**src/rtl/regfile_pkg.sv**
```systemverilog
// Shared types and default widths for the scoreboarded register file.
package regfile_pkg;

    localparam int DEF_DATA_W = 16;
    localparam int DEF_ADDR_W = 4;

    // Clear-sweep engine states
    typedef enum logic [1:0] {
        IDLE  = 2'd0,
        SWEEP = 2'd1,
        DONE  = 2'd2
    } clr_state_t;

endpackage

```
**src/rtl/rf_scoreboard.sv**
```systemverilog
// Pending-write scoreboard: one bit per register, set on issue of a
// long-latency op, cleared by writeback or by the clear sweep.
module rf_scoreboard
    import regfile_pkg::*;
#(
    parameter int ADDR_W = DEF_ADDR_W
) (
    input  logic              clk,
    input  logic              rst,
    input  logic              set_en,
    input  logic [ADDR_W-1:0] set_addr,
    input  logic              clr_en,
    input  logic [ADDR_W-1:0] clr_addr,
    input  logic              sweep_en,
    input  logic [ADDR_W-1:0] sweep_addr,
    input  logic [ADDR_W-1:0] addr_a,
    input  logic [ADDR_W-1:0] addr_b,
    input  logic [ADDR_W-1:0] addr_d,
    output logic              rdy_a,
    output logic              rdy_b,
    output logic              rdy_d
);

    localparam int NUM_REGS = 2**ADDR_W;

    logic [NUM_REGS-1:0] pending_q;
    logic [NUM_REGS-1:0] pending_d;

    // Next pending vector: sweep overrides everything; otherwise an issue
    // mark to the same register as a writeback wins over the clear.
    always_comb begin
        pending_d = pending_q;
        if (sweep_en) begin
            pending_d[sweep_addr] = 1'b0;
        end else begin
            if (clr_en) pending_d[clr_addr] = 1'b0;
            if (set_en) pending_d[set_addr] = 1'b1;
        end
    end

    // Pending bit register
    always_ff @(posedge clk or negedge rst) begin
        if (!rst) pending_q <= '0;
        else      pending_q <= pending_d;
    end

    assign rdy_a = ~pending_q[addr_a];
    assign rdy_b = ~pending_q[addr_b];
    assign rdy_d = ~pending_q[addr_d];

endmodule

```
**src/rtl/scoreboard_register_file.sv**
```systemverilog
// Register file with three combinational read ports, one write port,
// optional write bypass and hardwired R0, a pending-write scoreboard and a
// sequential clear-sweep engine.
module scoreboard_register_file
    import regfile_pkg::*;
#(
    parameter int DATA_W  = DEF_DATA_W,
    parameter int ADDR_W  = DEF_ADDR_W,
    parameter int BYPASS  = 1,
    parameter int ZERO_R0 = 0
) (
    input  logic              clk,
    input  logic              rst,
    input  logic              w_en,
    input  logic [ADDR_W-1:0] addr_c,
    input  logic [DATA_W-1:0] data_c,
    input  logic [ADDR_W-1:0] addr_a,
    input  logic [ADDR_W-1:0] addr_b,
    input  logic [ADDR_W-1:0] addr_d,
    output logic [DATA_W-1:0] data_a,
    output logic [DATA_W-1:0] data_b,
    output logic [DATA_W-1:0] data_d,
    output logic              rdy_a,
    output logic              rdy_b,
    output logic              rdy_d,
    input  logic              iss_en,
    input  logic [ADDR_W-1:0] addr_iss,
    input  logic              clr_req,
    output logic              clr_busy,
    output logic              clr_done
);

    localparam int                NUM_REGS = 2**ADDR_W;
    localparam logic [ADDR_W-1:0] LAST_IDX = ADDR_W'(NUM_REGS - 1);

    // True when the address is the hardwired zero register
    function automatic logic r0_hard(input logic [ADDR_W-1:0] a);
        return (ZERO_R0 != 0) && (a == '0);
    endfunction

    clr_state_t        state_q, state_d;
    logic [ADDR_W-1:0] idx_q, idx_d;
    logic [DATA_W-1:0] regs [NUM_REGS];

    logic sweeping;
    logic wr_ok;
    logic iss_ok;
    logic byp_on;
    logic hit_a, hit_b, hit_d;
    logic sb_rdy_a, sb_rdy_b, sb_rdy_d;

    assign sweeping = (state_q == SWEEP);
    assign wr_ok    = w_en   && !sweeping && !r0_hard(addr_c);
    assign iss_ok   = iss_en && !sweeping && !r0_hard(addr_iss);
    // Forwarding is suppressed during the sweep and while reset is held
    assign byp_on   = (BYPASS != 0) && w_en && rst && !sweeping;

    assign hit_a = byp_on && (addr_c == addr_a);
    assign hit_b = byp_on && (addr_c == addr_b);
    assign hit_d = byp_on && (addr_c == addr_d);

    // Clear FSM state and sweep index registers
    always_ff @(posedge clk or negedge rst) begin
        if (!rst) begin
            state_q <= IDLE;
            idx_q   <= '0;
        end else begin
            state_q <= state_d;
            idx_q   <= idx_d;
        end
    end

    // Clear FSM next-state and status outputs
    always_comb begin
        state_d  = state_q;
        idx_d    = idx_q;
        clr_busy = 1'b0;
        clr_done = 1'b0;
        case (state_q)
            IDLE: begin
                if (clr_req) begin
                    state_d = SWEEP;
                    idx_d   = '0;
                end
            end
            SWEEP: begin
                clr_busy = 1'b1;
                if (idx_q == LAST_IDX) begin
                    state_d = DONE;
                    idx_d   = '0;
                end else begin
                    idx_d = idx_q + ADDR_W'(1);
                end
            end
            DONE: begin
                clr_done = 1'b1;
                state_d  = IDLE;
            end
            default: begin
                state_d = IDLE;
                idx_d   = '0;
            end
        endcase
    end

    // Register storage: sweep clears one entry per cycle, otherwise port C writes
    always_ff @(posedge clk or negedge rst) begin
        if (!rst) begin
            for (int i = 0; i < NUM_REGS; i++) regs[i] <= '0;
        end else if (sweeping) begin
            regs[idx_q] <= '0;
        end else if (wr_ok) begin
            regs[addr_c] <= data_c;
        end
    end

    rf_scoreboard #(
        .ADDR_W (ADDR_W)
    ) u_scoreboard (
        .clk        (clk),
        .rst        (rst),
        .set_en     (iss_ok),
        .set_addr   (addr_iss),
        .clr_en     (wr_ok),
        .clr_addr   (addr_c),
        .sweep_en   (sweeping),
        .sweep_addr (idx_q),
        .addr_a     (addr_a),
        .addr_b     (addr_b),
        .addr_d     (addr_d),
        .rdy_a      (sb_rdy_a),
        .rdy_b      (sb_rdy_b),
        .rdy_d      (sb_rdy_d)
    );

    // Read muxes: hardwired R0 beats bypass, bypass beats storage
    assign data_a = r0_hard(addr_a) ? '0 : (hit_a ? data_c : regs[addr_a]);
    assign data_b = r0_hard(addr_b) ? '0 : (hit_b ? data_c : regs[addr_b]);
    assign data_d = r0_hard(addr_d) ? '0 : (hit_d ? data_c : regs[addr_d]);

    assign rdy_a = sweeping ? 1'b0 : ((r0_hard(addr_a) || hit_a) ? 1'b1 : sb_rdy_a);
    assign rdy_b = sweeping ? 1'b0 : ((r0_hard(addr_b) || hit_b) ? 1'b1 : sb_rdy_b);
    assign rdy_d = sweeping ? 1'b0 : ((r0_hard(addr_d) || hit_d) ? 1'b1 : sb_rdy_d);

endmodule
```
**config.mk**
```make
export PLATFORM = ihp-sg13g2
export DESIGN_NAME = scoreboard_register_file
export DESIGN_NICKNAME = d
export VERILOG_FILES = /design/src/rtl/regfile_pkg.sv /design/src/rtl/rf_scoreboard.sv /design/src/rtl/scoreboard_register_file.sv
export SDC_FILE = /design/constraint.sdc
export NUM_CORES = 1
export LEC_CHECK = 0
export ABC_AREA = 1
export BUFFER_PORTS_ARGS = -buffer_cell sg13g2_buf_2
export CAP_MARGIN = 20
export CORE_UTILIZATION = 35
export CTS_CLUSTER_SIZE = 4
export DETAILED_ROUTE_END_ITERATION = 10
export HOLD_SLACK_MARGIN = 0.05
export SLEW_MARGIN = 20
export SYNTH_ARGS = -nofsm -noshare
export SYNTH_HDL_FRONTEND = slang
export SYNTH_HIERARCHICAL = 1
export SYNTH_SLANG_ARGS = --single-unit
export TNS_END_PERCENT = 50
```
**constraint.sdc**
```tcl
create_clock -name clk -period 1.35 [get_ports clk]
set_clock_uncertainty 0.1 [all_clocks]
set_input_delay 0.2025 -clock clk [delete_from_list [all_inputs] [get_ports clk]]
set_output_delay 0.2025 -clock clk [all_outputs]
set_load 0.03 [all_outputs]
```
==> results.toml <==
[run_status]
outcome = "finished, violations left"
violations = "fanout limit, setup timing"

[critical_path]
crit_type = "reg -> out"
crit_fanout = 7
crit_path_start_kind = "flop"
arrival_ns = 1.40
end_kind = "output pin"
required_ns = 1.05

[synthesis]
synth-seq-cells = 278
synth-main-ff-cell = "dfrbpq_1"
ys_types = 30
synthCells = 3374
syn_area_per_cell_sq_um = 11.8
yosysSeqAreaShare_pct = 34.3
synth.yosys.warnings = 4
synthesis.nets = 3415
syn_area_sq_mm = 0.0398

[finish]
layout_commonest_cell = "nand2_1"
drive_gt1_share_pct = 21.9
syn2layout_area_growth_pct = 32.1
multi_input_area_sq_mm = 0.0209
fin_util_pct = 46.9
fillers = 6695
nets = 4008
final_area_sq_mm = 0.0525
n_antenna_cell = 0
final_cell_mix = "nand2_1, nand3_1, o21ai_1"
ff_latch_area_sq_mm = 0.0137

[floorplanning]
die_area_sq_mm = 0.138
io_pins = 94
die_y_um = 372
die_x_um = 372
start_util_pct = 35.5
core_sq_mm = 0.112
taps = 0
fp-row-count = 88

[global_routing]
grt_start_max_net_pins = 17
grt_pass1_wl_um = 188000
grt_antenna_before_repair = 0
grt.overflow.total = 0
grtUsageTotal_pct = 12.0
first_global_vias = 24100

[detailed_routing]
wl_per_cell_um = 32.6
drc = 0
routedLengthmetal2_um = 57400
wl_metal3_um = 61600
drt-pass1-iter-count = 5
wl_um = 130000
via_count = 25400
avgViaCountPerCell = 6.38
drtIter0Drc = 2208
antenna_left = 0
dr_wl_metal4_um = 9800

[sta]
hold_violations = 0
fin_tns_setup_ns = -15.24
drv_fanout = 1
period_needed_ns = 1.71
slew-limit-headroom_pct = 88.1
tightest_slew_ns = 0.299
max_freq_mhz = 586
rsz0062_at_grt = "yes"
slew_viol_final = 0
period_share_pct = 126
finalSetupViolations = 55
timing.hold.ws_ns = 0.100
timing.final.ws_setup_ns = -0.357

[placed_design]
hpwl_um = 102000
port_buffers = 93
gp_congestion = 0.570
placed_cell_area_sq_mm = 0.0457
pre_cts_ws_ns = -0.495

[hold_path]
min_path_type = "in -> reg"

[pwr]
power.density_mw_per_mm2 = 753
leakage_nw = 4150
ir_drop_v = 0.0269

[flow_run]
maxCapViolCount = 0

[clock_tree]
path_clk_slew_ns = 0.02
root_buffer = "buf_16"
cts-buffers-inserted = 87
clock_latency_ns = 0.32
h-tree-depth = 4
clock_path_buffers = 3
clock_sinks = 278
tritoncts = "built"
metal layers:
metal   part of all wire [%]  vias to the layer above  GRT usage (%)
Metal3                    48                     1338           20.9
Metal2                    44                    11800           26.8
Metal4                   7.6                       61          0.628
Metal1                     -                    12100              -
Metal5                  0.67                        -          0.106
through the flow:
stage	cells	total power (W)
final	3976	0.0395
after global routing	3976	0.0408
after CTS	3969	0.0389
after detailed placement	3848	0.0241
after global placement	3845	0.0240
after floorplan	3374	0.0201
cells in the mapped netlist, drive strengths merged (6+ instances only):
cell / n / share of area [%]
xor2: 10 / 0.37
nor2b: 42 / 0.96
o21ai: 295 / 6.7
dfrbpq: 278 / 34
nor3: 17 / 0.57
nand2b: 6 / 0.16
a21oi: 18 / 0.41
nand2: 1320 / 25
inv: 335 / 4.9
buf: 263 / 9.4
nand3: 694 / 16
nor2: 83 / 1.6
worst max-delay path, stage by stage, from the launching register on:
cell      delay, ns
dfrbpq_2       0.19
inv_4          0.03
nor2_2         0.07
nor2_2         0.05
nand2_2        0.05
nor2_1         0.04
nand2_1        0.05
buf_8          0.10
buf_16         0.09
nand3_1        0.23
nand2_2        0.08
buf_8          0.09
state kept, by name, indices dropped and copies added (netlist names):
register,cells
regs,256
idx_q,4
state_q,2
u_scoreboard/pending_q,16
where the power goes:
part	internal, W	switching (W)
Clock	0.0104	0.00383
Combinational	0.00447	0.00663
Sequential	0.0133	0.000876
Total	0.0282	0.0113
cell type report:
class	count	share of cell area (%)
clock buffer	97	8.38
clock inverter	1	0.0138
inverter	335	3.93
multi-input combinational	2498	39.9
sequential	278	26.0
timing repair buffer	767	21.8
logic make-up (layout without fill, tap and decap cells):
logic type | Yosys count | after routing | share of synthesized area (%)
buf+inv | 598 | 1200 | 14.3
flops | 278 | 278 | 34.3
simple gates | 2170 | 2170 | 43.8
xor+xnor | 10 | 10 | 0.365
compound gates | 318 | 318 | 7.29
final timing paths:
check / startpoint / end / slack [ns] / cells past startpoint
worst max-delay path: state_q[0] / data_b[2] / -0.36 / 11
worst min-delay path: data_c[6] / regs[134] / 0.10 / 3
worst max register to register: state_q[0] / regs[177] / -0.01 / 12
worst min register to register: regs[170] / regs[170] / 0.18 / 2
max in group asynchronous: rst / regs[95] / 0.31 / 6
min in group asynchronous: rst / regs[131] / 0.31 / 3
what timing repair did:
item | in CTS | in global routing
pin swaps | 13 | 54
hold buffers | 20 | 0
setup buffers | 3 | 9
endpoints found under the hold margin | 40 | 0
endpoints found under the setup margin | 266 | 148
gates resized for setup | 169 | 193
Power figures use the tool's default switching activity.
